<file path="config.mk">
export PLATFORM = asap7
export DESIGN_NAME = issue_scoreboard
export DESIGN_NICKNAME = d
export VERILOG_FILES = /design/src/rtl/issue_pkg.sv /design/src/rtl/scoreboard_bits.sv /design/src/rtl/issue_scoreboard.sv
export SDC_FILE = /design/constraint.sdc
export NUM_CORES = 1
export LEC_CHECK = 0
export ABC_CLOCK_PERIOD_IN_PS = 640
export BUFFER_PORTS_ARGS = -buffer_cell BUFx2_ASAP7_75t_R
export CORE_ASPECT_RATIO = 1.25
export CORE_UTILIZATION = 40
export CORNER = BC
export DETAILED_ROUTE_END_ITERATION = 7
export PLACE_DENSITY = 0.72
export SLEW_MARGIN = 5
export SYNTH_ARGS = -nofsm -noshare
export SYNTH_HDL_FRONTEND = slang
export SYNTH_HIERARCHICAL = 1
export SYNTH_MINIMUM_KEEP_SIZE = 0
export SYNTH_SLANG_ARGS = --single-unit
</file>
<file path="constraint.sdc">
# times in ps, capacitances in fF
create_clock -name clk -period 640 [get_ports clk]
set_input_delay 0 -clock clk [delete_from_list [all_inputs] [get_ports clk]]
set_output_delay 0 -clock clk [all_outputs]
set_load 2 [all_outputs]
</file>
<file path="src/rtl/issue_pkg.sv">
// rtl/issue_pkg.sv - shared types and unit encodings for the issue stage
package issue_pkg;

    localparam int REG_W   = 4;
    localparam int N_UNITS = 4;

    localparam logic [1:0] UNIT_ALU = 2'd3;
    localparam logic [1:0] UNIT_LD  = 2'd2;
    localparam logic [1:0] UNIT_MUL = 2'd1;
    localparam logic [1:0] UNIT_DIV = 2'd0;

    typedef logic [1:0]       unit_sel_t;
    typedef logic [REG_W-1:0] reg_idx_t;

    // Bit order matches the EXE/WB write-allow vector
    function automatic logic [N_UNITS-1:0] unit_onehot(input unit_sel_t u);
        logic [N_UNITS-1:0] v;
        v = '0;
        case (u)
            UNIT_ALU: v[3] = 1'b1;
            UNIT_LD:  v[2] = 1'b1;
            UNIT_MUL: v[1] = 1'b1;
            UNIT_DIV: v[0] = 1'b1;
            default:  v    = '0;
        endcase
        return v;
    endfunction

endpackage

</file>
<file path="src/rtl/scoreboard_bits.sv">
// rtl/scoreboard_bits.sv - per-register pending flags with set-over-clear priority
module scoreboard_bits #(
    parameter int RW    = 4,
    parameter int NREGS = 16
) (
    input  logic             clk,
    input  logic             rst_n,
    input  logic             i_set,
    input  logic [RW-1:0]    i_set_idx,
    input  logic             i_clr,
    input  logic [RW-1:0]    i_clr_idx,
    output logic [NREGS-1:0] o_pending
);

    logic [NREGS-1:0] r_pending;

    always_ff @(posedge clk or negedge rst_n) begin
        if (!rst_n) begin
            r_pending <= '0;
        end else begin
            for (int r = 0; r < NREGS; r++) begin
                if (i_set && (i_set_idx == RW'(r))) begin
                    r_pending[r] <= 1'b1;
                end else if (i_clr && (i_clr_idx == RW'(r))) begin
                    r_pending[r] <= 1'b0;
                end
            end
        end
    end

    assign o_pending = r_pending;

endmodule

</file>
<file path="src/rtl/issue_scoreboard.sv">
// rtl/issue_scoreboard.sv - RAW/WAW hazard check and one-hot dispatch to four units
module issue_scoreboard
    import issue_pkg::*;
#(
    parameter int DW    = 32,
    parameter int RW    = REG_W,
    parameter int NREGS = 16,
    parameter int NU    = N_UNITS,
    parameter int CW    = 16
) (
    input  logic             clk,
    input  logic             rst_n,
    input  logic             in_valid,
    output logic             in_ready,
    input  logic [1:0]       in_unit,
    input  logic [RW-1:0]    in_rd,
    input  logic             in_wr_rd,
    input  logic [RW-1:0]    in_rs1,
    input  logic [RW-1:0]    in_rs2,
    input  logic             in_use_rs1,
    input  logic             in_use_rs2,
    input  logic [DW-1:0]    in_op_a,
    input  logic [DW-1:0]    in_op_b,
    input  logic [NU-1:0]    unit_ready,
    output logic [NU-1:0]    issue_valid,
    output logic [RW-1:0]    issue_rd,
    output logic             issue_wr_rd,
    output logic [DW-1:0]    issue_a,
    output logic [DW-1:0]    issue_b,
    input  logic             wb_valid,
    input  logic [RW-1:0]    wb_rd,
    output logic [NREGS-1:0] pending,
    output logic [CW-1:0]    stall_cnt
);

    logic             w_raw;
    logic             w_waw;
    logic             w_accept;
    logic [NREGS-1:0] w_pending;

    logic [NU-1:0]    r_issue_valid;
    logic [RW-1:0]    r_issue_rd;
    logic             r_issue_wr_rd;
    logic [DW-1:0]    r_issue_a;
    logic [DW-1:0]    r_issue_b;
    logic [CW-1:0]    r_stall_cnt;

    // Hazards look only at registered pending: a same-cycle write-back does not bypass
    assign w_raw    = (in_use_rs1 & w_pending[in_rs1]) | (in_use_rs2 & w_pending[in_rs2]);
    assign w_waw    = in_wr_rd & w_pending[in_rd];
    assign in_ready = ~w_raw & ~w_waw & unit_ready[in_unit];
    assign w_accept = in_valid & in_ready;

    scoreboard_bits #(
        .RW    (RW),
        .NREGS (NREGS)
    ) u_scoreboard_bits (
        .clk       (clk),
        .rst_n     (rst_n),
        .i_set     (w_accept & in_wr_rd),
        .i_set_idx (in_rd),
        .i_clr     (wb_valid),
        .i_clr_idx (wb_rd),
        .o_pending (w_pending)
    );

    always_ff @(posedge clk or negedge rst_n) begin
        if (!rst_n) begin
            r_issue_valid <= '0;
            r_issue_rd    <= '0;
            r_issue_wr_rd <= 1'b0;
            r_issue_a     <= '0;
            r_issue_b     <= '0;
        end else begin
            r_issue_valid <= w_accept ? NU'(unit_onehot(unit_sel_t'(in_unit))) : '0;
            if (w_accept) begin
                r_issue_rd    <= in_rd;
                r_issue_wr_rd <= in_wr_rd;
                r_issue_a     <= in_op_a;
                r_issue_b     <= in_op_b;
            end
        end
    end

    always_ff @(posedge clk or negedge rst_n) begin
        if (!rst_n) begin
            r_stall_cnt <= '0;
        end else if (in_valid && !in_ready && (r_stall_cnt != {CW{1'b1}})) begin
            r_stall_cnt <= r_stall_cnt + CW'(1);
        end
    end

    assign issue_valid = r_issue_valid;
    assign issue_rd    = r_issue_rd;
    assign issue_wr_rd = r_issue_wr_rd;
    assign issue_a     = r_issue_a;
    assign issue_b     = r_issue_b;
    assign pending     = w_pending;
    assign stall_cnt   = r_stall_cnt;

endmodule

</file>
Word level (Yosys, flattened, before mapping)
Index checks and enable logic that the tools add are counted.

Add/subtract/negate cells: 1. Magnitude comparators: 4. Eq/ne operators: 34. Muxes and demuxes: 45. Bitwise gates (word level): 10. Reduce and logical (&&, ||, !) cells: 54.

Operator list (count): == test 4 bit (second input constant) (16); two-way mux 1 bit (40); logical AND 1 bit (34); == test 4 x 3 -> 1 bit (second input constant) (8); nonzero test 2 bit (16); adder 16 x 1 -> 16 bit (second input constant) (1); == test 4 x 2 -> 1 bit (second input constant) (4); inequality test 16 bit (second input constant) (1); less-than comparator 4 x 5 -> 1 bit (second input constant) (3); binary-select mux 1 bit (select 4 bit) (3); == test 4 x 1 -> 1 bit (second input constant) (2); zero test 4 bit (2); AND 1 bit (7); == test 2 bit (second input constant) (2); two-way mux 4 bit (1); less-than comparator 2 x 3 -> 1 bit (second input constant) (1); binary-select mux 1 bit (select 2 bit) (1); == test 2 x 1 -> 1 bit (second input constant) (1); zero test 2 bit (1); NOT 1 bit (2); zero test 1 bit (1); OR 1 bit (1).

Register bits after elaboration: 105. Input bits: 93. Word-level logic and storage cells: 170.

Longest topological paths before layout
Gate-level depths: netlist (run 1).

Depth after elaboration: 11. Depth in mapped cells: 12.

Cells and area by module
The synthesis (run 1) kept the hierarchy.

Modules (own cells, without submodules): issue_scoreboard (instances 1, cells an instance 498, area each 67.272 um^2); scoreboard_bits (instances 1, cells an instance 85, area each 12.028 um^2).

Least setup slack after synthesis (run 1)
OpenSTA, ideal clock, no wires.

Kind: register to register. Start point: register u_scoreboard_bits.r_pending[7], in the netlist u_scoreboard_bits/o_pending[7]. End point: register u_scoreboard_bits.r_pending[10], in the netlist u_scoreboard_bits/o_pending[10]. Arrival time: 246.7 ps. Slack: 378.4 ps. Cell stages (with the launch flop): 13. Buffers on the path: 2. Cells stage by stage: DFFASRHQNx1 INVx1 NAND2x1 OA211x2 AO21x1 OR5x1 AND4x1 AND3x1 BUFx6f BUFx12f AND2x4 AND3x1 AO32x1.

Longest elaborated chain between the ends: 11.

RTL lines: start, declared (RTL line scoreboard_bits.sv:15) `logic [NREGS-1:0] r_pending;`; start signal, assigned (RTL line scoreboard_bits.sv:19) `r_pending <= '0;`; start signal, assigned by index (RTL line scoreboard_bits.sv:23) `r_pending[r] <= 1'b1;`; start signal, assigned by index (RTL line scoreboard_bits.sv:25) `r_pending[r] <= 1'b0;`; binary-select mux 1 bit (select 4 bit) (RTL line issue_scoreboard.sv:49) `assign w_raw = (in_use_rs1 & w_pending[in_rs1]) | (in_use_rs2 & w_pending[in_rs2]);`; two-way mux 1 bit (not written as such) (RTL line issue_scoreboard.sv:49); AND 1 bit (RTL line issue_scoreboard.sv:49); OR 1 bit (RTL line issue_scoreboard.sv:49); NOT 1 bit (RTL line issue_scoreboard.sv:51) `assign in_ready = ~w_raw & ~w_waw & unit_ready[in_unit];`; AND 1 bit (*) (2 in a row) (RTL line issue_scoreboard.sv:51); AND 1 bit (*) (RTL line issue_scoreboard.sv:52) `assign w_accept = in_valid & in_ready;`; AND 1 bit (*) (RTL line issue_scoreboard.sv:60) `.i_set (w_accept & in_wr_rd),`; logical AND 1 bit (*) (RTL line scoreboard_bits.sv:22) `if (i_set && (i_set_idx == RW'(r))) begin`; two-way mux 1 bit / nonzero test 2 bit (equally long branches).

Every way passes the cells marked *; elsewhere a longest branch is shown, timed or not. The select of a mux whose other input is x is not followed. A chain may end at the register's enable or synchronous reset.

Worst setup path after layout (run 1)
Start point: register u_scoreboard_bits.r_pending[7], in the netlist u_scoreboard_bits/o_pending[7]. End point: register r_issue_a[20], in the netlist issue_a[20].

Longest elaborated chain between the ends: 8.

RTL lines: binary-select mux 1 bit (select 4 bit) (RTL line issue_scoreboard.sv:49); two-way mux 1 bit (not written as such) (RTL line issue_scoreboard.sv:49); AND 1 bit (RTL line issue_scoreboard.sv:49); OR 1 bit (RTL line issue_scoreboard.sv:49); NOT 1 bit (RTL line issue_scoreboard.sv:51); AND 1 bit (*) (2 in a row) (RTL line issue_scoreboard.sv:51); AND 1 bit (*) (RTL line issue_scoreboard.sv:52); end signal, assigned (RTL line issue_scoreboard.sv:79) `r_issue_a <= in_op_a;`; end, declared (RTL line issue_scoreboard.sv:44) `logic [DW-1:0] r_issue_a;`.

Marks and branches as above.

==> results of run 1 <==
-- sequential cells by signal, summed over array words and instances, names as in the netlist --
signal                       count
issue_a                         32
issue_b                         32
stall_cnt                       16
u_scoreboard_bits/o_pending     16
issue_rd                         4
issue_valid                      4
issue_wr_rd                      1
-- routing by layer --
layer	wire (µm)	GRT usage, %
M2	725	19.19
M3	1198	20.39
M4	248	3.016
M5	95	3.507
M6	0	0
M7	0	0
-- how the worst max path moves through the flow --
stage | to | slack (ps) | cells after the start
after floorplan | u_scoreboard_bits/o_pending[10] | 378 | 12
after global placement | issue_a[29] | 286 | 10
after detailed placement | issue_b[3] | 280 | 10
after CTS | issue_b[3] | 265 | 11
after global routing | issue_a[20] | 241 | 11
final | issue_a[20] | 230 | 11
-- cells by family after synthesis --
kind of cell / after synthesis / share of synthesized area (%)
simple gates: 174 / 20.19
buf+inv: 167 / 11.91
flops: 105 / 50.19
xor+xnor: 13 / 2.629
other cells: 2 / 0.1103
compound gates: 122 / 14.97
-- where the power goes --
group	leakage (nW)	total (mW)	internal [mW]	switching, mW
clock network	1.37	0.141	0.0518	0.0890
registers	11.9	0.355	0.303	0.0524
logic	45.8	0.421	0.230	0.191
total	59.1	0.917	0.585	0.333
-- critical path: cells and delay by family, from the launching register on --
family                 cells  cell delay (ps)
buffers and inverters      3               97
AND/OR/NAND/NOR            5              131
flip-flops                 1               42
AO/OA/AOI/OAI              3               59
-- final cells by class --
class,count,area [µm²]
clock buffers,10,1.152
fillers,944,74.01
clock inverters,6,0.7873
repair buffers,497,36.26
inverters,139,6.124
tie cells,105,4.593
well taps,116,3.383
multi-input cells,309,30.08
flip-flops and latches,105,39.80
-- cell usage after synthesis, types with 4 or more instances --
master,count
AND3x1,17
OR5x1,8
OA21x2,4
BUFx6f,8
DFFASRHQNx1,105
OR4x1,14
BUFx3,16
AO21x1,80
INVx1,137
AND2x2,10
XNOR2x2,13
OA211x2,19
NOR2x1,78
OR3x1,6
AO32x1,16
NAND2x1,27
AND4x1,6
-- through the flow --
stage / cell area, µm² / util, % / power, mW / hold slack [ps]
floorplan: 83.81 / - / 0.5769 / -16.90
global placement: 98.59 / 50.25 / 0.6869 / 14.60
detailed placement: 98.59 / 50.25 / 0.6895 / 14.83
CTS: 115.0 / 58.64 / 0.8963 / -32.24
global route: 122.2 / 62.28 / 0.9474 / 1.371
finish: 122.2 / 62.28 / 0.9173 / 2.554
-- repair_timing --
item | in CTS | in global routing
hold endpoints to repair | 140 | 139
endpoints found under the setup margin | 0 | 0
hold buffers | 199 | 98
==> summary.md, run 1 <==
For the instance count of the mapped netlist, the log shows 583. The biggest fanout along the worst timing path works out to 112. The power per cell area was 7507 nW/µm²; the final layout net count was 1259.

For this run, the register share of the synthesized area comes to 50.19%. Between clock sinks in the finished design, the worst skew comes to 4.361 ps. Timing would allow up to 2440 MHz. The library cell used most frequently in the layout, excluding fill and tap cells, is BUFx2. The run gives 0 as the detailed-route DRC error count. From synthesis to final layout, the design area changed by 54.07%.

The Yosys step of the flow raised 33 warnings. Measured along the y axis, the die boundary spans 17.74 µm. Summed over all failing endpoints, the final setup total negative slack is 0 ps. The worst hold path terminates at stall_cnt[6]. The starting density of the core is 40.42%, and the HPWL reported at the end of detailed placement is 1354 µm. The worst path needs 409.8 ps of the cycle, external delays included.

Summed over all cells, the static leakage comes to 59.11 nW. The required time at the endpoint of the critical path is 678 ps, and the post-placement setup slack is 279.7 ps. Cell count of the worst reg-to-reg path: 11. Counting stages on the worst path, the most repeated cell is AO21x1. The final count of negative-setup-slack endpoints is 0. The actual slew at the worst max-slew pin was 275.9 ps. The critical path in this run is classified as flop to flop.

Worst setup slack after layout: 230.2 ps. The start point of the critical path is u_scoreboard_bits/o_pending[7]. The largest total area in the synthesized netlist belongs to DFFASRHQNx1.

The path class of the tightest hold or removal check is primary input to flop. The floorplan has 58 rows. Predominant post-synthesis flop cell: DFFASRHQNx1.

Measured along the x axis, the die boundary spans 14.59 µm. After synthesis, the largest area contributor takes up 50.19% of total cell area. Sorting the synthesized cells by area gives the leading types as DFFASRHQNx1, AO21x1, NOR2x1. TritonCTS built the clock tree. For the global-route wire length before repair, the log shows 3171 µm.

Headroom to the max-slew limit came out at 13.77%. The mapped netlist covers 79.30 µm². TritonCTS created 9 clock buffers. In this run the number of H-tree levels came out at 3.

The tools report the clock latency on the worst-skew pair as 51 ps. Setup repair after global routing left no endpoint under its margin. The first routing iteration left 209 violations. In this run the critical register-to-register path is captured at issue_a[20].

Counting flops and latches in the post-synthesis netlist gives 105. Clock tree root driver cell: BUFx4. The routed wire length per instance was 1.762 µm; the I/O pin count was 199. The die covers 258.9 µm². The number of buffers on the longest clock path came out at 2.

In this design, the stage delay of the slowest critical-path cell is 64 ps. The run finished with clean final reports. The portion of the clock cycle consumed by the worst path in the final layout is 64.03%.

STA puts the critical path data arrival time at 448 ps. Traced cell by cell, the critical path runs through INVx1 -> NAND2x1 -> OA211x2 -> AO21x1 -> OR5x1 -> AND4x1 -> AND3x4 -> BUFx3 -> NOR2x1 -> AO21x1 -> BUFx2. Counting distinct cell types in the post-synthesis netlist gives 31. The average instance in the mapped netlist occupies 0.1360 µm². The worst setup path is captured at a flop. The via count of the first global-routing pass was 6683. In the synthesized netlist the async set-or-reset flop fraction comes to 100.0%. The antenna diode count was 0.

The congestion estimate from routability-driven global placement came to 0.5534. Clock-pin slew was measured on the worst setup and hold paths at 24 ps. Counting tap cells, the placed design contains a total of 974 instances. In this run the critical register-to-register path is launched from u_scoreboard_bits/o_pending[7]. The tools report the startpoint type of the worst setup path as a flop.

The count of buffers added on input and output ports is 198. Summed over all layers, the global routing overflow is 0. Along the worst hold path, the cell count comes to 5.

VDD sags by at most 1.987 mV. The maximum number of pins on one net before global-route repair came out at 113. After the flow finishes, the layout carries non-filler instances totaling 1287. Across every metal layer, demand over resource in global routing totals 9.450%. The count of pins over their slew limit is 0, and the setup fix buffers added after clock tree synthesis is 0. The tools report the total number of clock tree sinks as 105. The tools report the hold violation count in the final report as 0. Max-cap violations in this run came to 0. The detail route stage leaves a number of antenna-violating nets equal to 0.

For the number of vias after detailed routing, the log shows 7493. The routed design has 2268 µm of wire. For the post-cts sizing count, the log shows 0.

Leaving out fill and tap cells, the most frequent cells in the layout are BUFx2, INVx1, DFFASRHQNx1, TIEHIx1, AO21x1. The startpoint identified for the worst hold timing path is in_valid. Among all stages on the critical path, the largest delay is contributed by BUFx3. Fraction of layout cells with a size suffix above 1: 48.51%. In the routed layout, each cell is associated on average with a via count of 5.822. In this run the register-to-register setup slack is 230 ps. The first detailed-routing pass took 4 iterations. For the area of the core, the log shows 196.2 µm².
Power figures use the tool's default switching activity.
==> run 2, diff against run 1 <==
Settings changed: ABC_CLOCK_PERIOD_IN_PS 640 to 365, PLACE_DENSITY 0.72 to 0.74.
Clock period 640 ps to 365 ps, I/O delays scaled along.
==> run 2 against run 1 <==
Compared with the run above:
- cell count hardly changed
- combinational power is 75% higher
- global-route usage is 0.053 points higher
- core utilization hardly changed
- clock skew is 0.23 ps lower
==> summary.md, run 2 (synthesis gave the netlist of run 1 again) <==
The flow ran to the end, and the final reports show no timing, DRC or antenna violations. Element type at the critical path end: a flop. Global-route wire length before repair: 3249 µm (+2.5%).

The cell count of the worst reg-to-reg path is 11 (unchanged), and the number of buffers on the longest clock path is 2 (unchanged). The data arrival time of the critical path was 355 ps (-92 ps); the portion of the clock cycle consumed by the worst path in the final layout was 86.96% (+23 points). The number of input and output port buffers inserted was 198 (unchanged). The clock tree root driver cell is BUFx4. Startpoint of the most critical register-to-register path: u_scoreboard_bits/o_pending[7].

Via count of the first global-routing pass: 6901 (+3.3%). The post-synthesis to final-layout area growth works out to 54.15% (about the same). The number of instances on the worst hold path was 5 (unchanged); the count of pins over their slew limit was 0 (unchanged). The I/O pin count was 199 (unchanged). The most common cell after layout, fill and taps aside is BUFx2. The initial DRC count was 203 (-2.9%); the starting density of the core was 40.42% (unchanged).

The library cells used most frequently in the layout, excluding fill and tap cells, are BUFx2, INVx1, DFFASRHQNx1, TIEHIx1, AO21x1. Residual antenna-violating net count after detailed routing: 0 (unchanged). The tools report the global placement routability congestion as 0.5602 (+1.2%).

The setup fix buffers added after clock tree synthesis was 0 (unchanged). The tools report the worst setup slack after layout as 47.61 ps (-182.6 ps). The ratio of routed vias to standard cells works out to 5.884 (+1.1%). The required time at the endpoint of the critical path came out at 403 ps (-275 ps).

The critical path starts at u_scoreboard_bits/o_pending[7]. The HPWL reported at the end of detailed placement was 1381 µm (+2.0%). Post-route clock skew: 4.126 ps (-0.2344 ps).

The tools report the site row count as 58 (unchanged). Setup repair after global routing left no endpoint under its margin. The total iterations of the first detailed-routing run was 5 (+1); the total of fill cells in the finished design was 881 (-6.7%). The post-placement setup slack is 72.45 ps (-207.3 ps), and the die area is 258.9 µm² (unchanged).

The run gives 0 (unchanged) as the final count of negative-setup-slack endpoints. The biggest fanout along the worst timing path is 42 (-63%). The clock latency on the worst-skew pair came out at 50 ps (about the same).

TritonCTS built the clock tree. The shortest period the worst path allows came out at 317.4 ps (-92.40 ps). The clock-pin slew on the worst setup and hold paths works out to 23 ps (-2 ps).

Total routing usage reported by global routing: 9.503% (+0.053 points). The overall power after layout was 1.592 mW (+74%). The fraction of layout cells with a size suffix above 1 came out at 48.55% (about the same).

The leakage power total was 59.45 nW (+0.58%); the highest clock rate was 3151 MHz (+29%). The worst hold path begins at in_valid. The die height came out at 17.74 µm (unchanged).

Number of vias after detailed routing: 7578 (+1.1%). The routed wire length per instance is 1.752 µm (-0.61%). The run gives 47 (-58%) as the maximum number of pins on one net before global-route repair. The tools report the max capacitance violation total as 0 (unchanged).

Total number of clock tree sinks: 105 (unchanged). Die width: 14.59 µm (unchanged). The actual slew at the worst max-slew pin is 147.0 ps (-128.9 ps). Type of the setup path with the least slack: flop to flop.

The run gives 977 (+0.31%) as the number of instances in the placed design. The logs give 0 ps (unchanged) for the total negative setup slack and 0 (unchanged) for the hold violation count in the final report. The tightest min-delay check is of the primary input to flop type. The tools report the non-filler instance count after layout as 1288 (+0.078%). For the final layout net count, the log shows 1262 (+0.24%). The detailed-route DRC error count is 0 (unchanged). Worst slack on hold paths: 2.909 ps (+0.3552 ps). The post-cts sizing count is 0 (unchanged), and the area of the core is 196.2 µm² (unchanged).

Startpoint type of the worst setup path: a flop. The logs give 9 (unchanged) for the clock buffer count from CTS and 0 (unchanged) for the antenna diode count. The total detailed-routing wirelength is 2256 µm (-0.53%). For the number of H-tree branching levels, the log shows 3 (unchanged).

The tools report the relative slew slack as 54.07% (+40 points). The power per cell area came out at 13020 nW/µm² (+73%). The tools report the maximum ir drop on the vdd rail as 3.679 mV (+85%). The total congestion overflow after global routing is 0 (unchanged).
-- run 2: cell count changes in the layout (fill, tap and decap cells not counted) --
cell	change
BUFx6f	+4
BUFx3	-1
INVx5	-2
CKINVDCx5p33	-1
INVx4	+1
-- run 2: critical path, cell delays in order (launching register included) --
cell	delay, ps
DFFASRHQNx1	41
INVx1	19
NAND2x1	8
OA211x2	28
AO21x1	16
OR5x1	33
AND4x1	18
AND3x4	41
BUFx6f	39
NOR2x1	13
AO21x1	14
BUFx2	13
-- run 2: stage by stage --
stage          area, µm²  util, %
2_1_floorplan      83.81        -
3_3_place_gp       99.09    50.51
3_5_place_dp       99.09    50.51
4_1_cts            115.1    58.67
5_1_grt            122.2    62.31
6_report           122.2    62.31
-- run 2: area by class of cell --
| class | instances | area [µm²] | share of cell area, % |
|---|---|---|---|
| clock buffers | 10 | 1.152 | 0.9423 |
| clock inverters | 4 | 0.3499 | 0.2863 |
| inverters | 139 | 6.124 | 5.010 |
| multi-input cells | 309 | 30.08 | 24.61 |
| flip-flops and latches | 105 | 39.80 | 32.56 |
| well taps | 116 | 3.383 | 2.767 |
| tie cells | 105 | 4.593 | 3.757 |
| repair buffers | 500 | 36.76 | 30.07 |
-- run 2: power by group --
part / internal, mW / leakage, nW / switching, mW
clock network: 0.0852 / 1.17 / 0.147
registers: 0.530 / 11.9 / 0.0925
logic: 0.403 / 46.3 / 0.334
total: 1.02 / 59.4 / 0.573
-- run 2: path summary, 6_finish.rpt --
path	endpoint	slack, ps
max	issue_a[16]	48
min	stall_cnt[6]	3
max reg2reg	issue_a[16]	48
min reg2reg	stall_cnt[15]	40
max in group asynchronous	issue_a[17]	306
min in group asynchronous	issue_b[18]	4
-- run 2: routing by layer --
metal | part of all wire [%] | GRT usage, % | vias to the layer above | wire, µm
M7 | 0 | 0 | - | 0
M6 | 0 | 0 | 0 | 0
M5 | 4.4 | 3.460 | 0 | 99
M4 | 9.8 | 2.816 | 122 | 220
M3 | 54 | 20.64 | 519 | 1228
M2 | 31 | 19.40 | 4020 | 707
M1 | - | - | 2917 | -
-- run 2: timing repair --
action / 4_1_cts / 5_1_grt
hold buffers: 199 / 98
hold endpoints to repair: 128 / 127
endpoints found under the setup margin: 0 / 0
==> run 3, diff against run 2 <==
Settings changed: HOLD_SLACK_MARGIN from default to 10.0, RECOVER_POWER from default to 50, TNS_END_PERCENT from default to 1.
==> run 3 against run 2 <==
Compared with the run above:
- die area is the same
- hold slack gained 12 ps
- sequential cell count is the same
- cell count grew 6.8%
- wire length grew 11%
- setup slack lost 0.85 ps
- clock power is essentially flat
==> summary.md, run 3 (synthesis gave the netlist of run 1 again) <==
STA classifies the critical path startpoint as a flop. The tools report the I/O pin count as 199 (unchanged). The run gives 40.42% (unchanged) as the starting density of the core.

For the sequential fraction of design power, the log shows 38.5% (-0.6 points). The most common cell after layout, fill and taps aside is BUFx2. The site row count is 58 (unchanged). The run gives 1376 (+6.8%) as the non-filler instance count after layout.

For the antenna diode count, the log shows 0 (unchanged). The number of H-tree branching levels is 3 (unchanged), and the switching part of the total power is 36.22% (+0.20 points). For the length of routed M3 wiring, the log shows 1389 µm (+13%). The ratio of routed vias to standard cells is 5.964 (+1.4%), and the portion of the clock cycle consumed by the worst path in the final layout is 87.19% (+0.23 points). The die area is 258.9 µm² (unchanged), and the clock share of power is 14.1% (-0.5 points).

The data arrival time of the critical path was 354 ps (about the same). The hold violation count in the final report is 0 (unchanged). The run gives 9.528% (+0.024 points) as the total routing usage reported by global routing. Clock-pin slew on the worst setup and hold paths: 23 ps (about the same). Routed wire length per instance: 1.821 µm (+4.0%). The library cells used most frequently in the layout, excluding fill and tap cells, are BUFx2, INVx1, DFFASRHQNx1, TIEHIx1, AO21x1. The die height came out at 17.74 µm (unchanged). Setup repair after global routing left no endpoint under its margin. The net switching power was 588.5 µW (+2.6%); the total iterations of the first detailed-routing run was 4 (-1). The post-route core utilization was 65.53% (+3.2 points). The residual antenna-violating net count after detailed routing was 0 (unchanged). The count of pins over their slew limit was 0 (unchanged); the maximum number of pins on one net before global-route repair was 47 (unchanged). The total congestion overflow after global routing came out at 0 (unchanged). The required time at the endpoint of the critical path is 401 ps (-2 ps), and the biggest fanout along the worst timing path is 46 (+9.5%).

Final count of negative-setup-slack endpoints: 0 (unchanged). The flow ran to the end, and the final reports show no timing, DRC or antenna violations. The logs give 0.5602 (unchanged) for the global placement routability congestion and 752 µm (+6.4%) for the wire length the detailed router placed on M2.

Total detailed-routing wirelength: 2506 µm (+11%). The relative slew slack is 39.71% (-14 points). The worst setup path is of the flop to flop kind.

The run gives 3.508 mV (-4.7%) as the maximum ir drop on the vdd rail. For the via count of the first global-routing pass, the log shows 6902 (+0.014%). The cell sitting at the root of the clock tree is a BUFx4.

The leakage power total is 63.40 nW (+6.6%). The clock buffer count from CTS was 9 (unchanged). Global-route wire length before repair: 3256 µm (+0.22%). The tools report the initial DRC count as 202 (-0.49%).

The die width works out to 14.59 µm (unchanged). The tools report the internal power summed over all cells as 1.036 mW (+1.7%). The element type at the critical path end is a flop. The post-route clock skew was 4.148 ps (+0.02180 ps). The highest clock rate is 3142 MHz (-0.27%). The amount of wire on M4 after detailed routing is 258 µm (+17%), and the post-synthesis to final-layout area growth is 62.12%.

The shortest period the worst path allows works out to 318.2 ps (+0.8548 ps). Post-cts sizing count: 0 (unchanged). The tools report the final layout net count as 1350 (+7.0%). The tools report the number of hold buffers added after CTS as 200 (+0.50%). The HPWL reported at the end of detailed placement was 1381 µm (unchanged). The actual slew at the worst max-slew pin is 192.9 ps (+45.94 ps). TritonCTS built the clock tree. The worst min-delay path category is primary input to flop. Part of the power in combinational logic: 47.4% (+1.1 points).

The power per cell area works out to 12640 nW/µm² (-3.0%). Fraction of layout cells with a size suffix above 1: 52.14% (+3.6 points). The number of input and output port buffers inserted is 198 (unchanged), and the number of buffers on the longest clock path is 2 (unchanged). The max capacitance violation total was 0 (unchanged); the setup fix buffers added after clock tree synthesis was 0 (unchanged). The area of the core is 196.2 µm² (unchanged). The total number of clock tree sinks was 105 (unchanged); the clock latency on the worst-skew pair was 50 ps (about the same).

The total negative setup slack was 0 ps (unchanged). For the number of instances in the placed design, the log shows 977 (unchanged). The detailed-route DRC error count was 0 (unchanged).

The number of vias after detailed routing was 8206 (+8.3%).
[run 3: changes by cell type in the layout (fill, tap and decap cells not counted), sizes merged]
cell,delta
BUF,+88
[run 3: area by class of cell]
| class | count | area [µm²] |
|---|---|---|
| clock inverters | 4 | 0.3499 |
| repair buffers | 588 | 43.08 |
| inverters | 139 | 6.124 |
| multi-input cells | 309 | 30.08 |
| clock buffers | 10 | 1.152 |
| fillers | 852 | 67.62 |
| tie cells | 105 | 4.593 |
| well taps | 116 | 3.383 |
| flip-flops and latches | 105 | 39.80 |
[run 3: per-stage QoR]
| step | power [mW] | hold slack (ps) | area [µm²] | worst slack, ps |
|---|---|---|---|---|
| 4_1_cts | 1.552 | -31.64 | 115.2 | 55.50 |
| 3_3_place_gp | 1.204 | 14.41 | 99.09 | 75.88 |
| 3_5_place_dp | 1.208 | 14.29 | 99.09 | 72.45 |
| 5_1_grt | 1.673 | 11.13 | 128.6 | 32.20 |
| 2_1_floorplan | 1.011 | -16.90 | 83.81 | 103.4 |
| 6_report | 1.625 | 14.65 | 128.6 | 46.76 |
[run 3: worst max-delay path, cell delays in order (launching register included)]
cell	delay, ps
DFFASRHQNx1	41
INVx1	19
NAND2x1	8
OA211x2	28
AO21x1	16
OR5x1	33
AND4x1	18
AND3x4	44
BUFx6f	41
NOR2x1	14
AO21x1	14
BUFx2	14
[run 3: metal layers]
layer	GRT usage (%)	up-vias	share of wire [%]
M1	-	3093	-
M2	19.56	4294	30
M3	20.81	685	55
M4	2.755	130	10
M5	3.257	2	4.0
M6	0	2	0
M7	0	-	0.16
[run 3: worst paths after layout]
check | start | to | slack [ps] | cells after the start
max in group asynchronous | rst_n | issue_b[0] | 267 | 7
hold / removal | in_rd[3] | u_scoreboard_bits/o_pending[2] | 15 | 5
min in group asynchronous | rst_n | stall_cnt[4] | 24 | 6
setup reg to reg | u_scoreboard_bits/o_pending[7] | issue_a[17] | 47 | 11
setup / recovery | u_scoreboard_bits/o_pending[7] | issue_a[17] | 47 | 11
hold reg to reg | stall_cnt[15] | stall_cnt[15] | 40 | 1
[run 3: power groups by stage]
stage	clock [mW]	combinational [mW]	sequential [mW]
6_report	0.230	0.770	0.625
3_5_place_dp	0	0.578	0.631
2_1_floorplan	0	0.391	0.621
3_3_place_gp	0	0.573	0.631
4_1_cts	0.233	0.699	0.619
5_1_grt	0.244	0.799	0.631
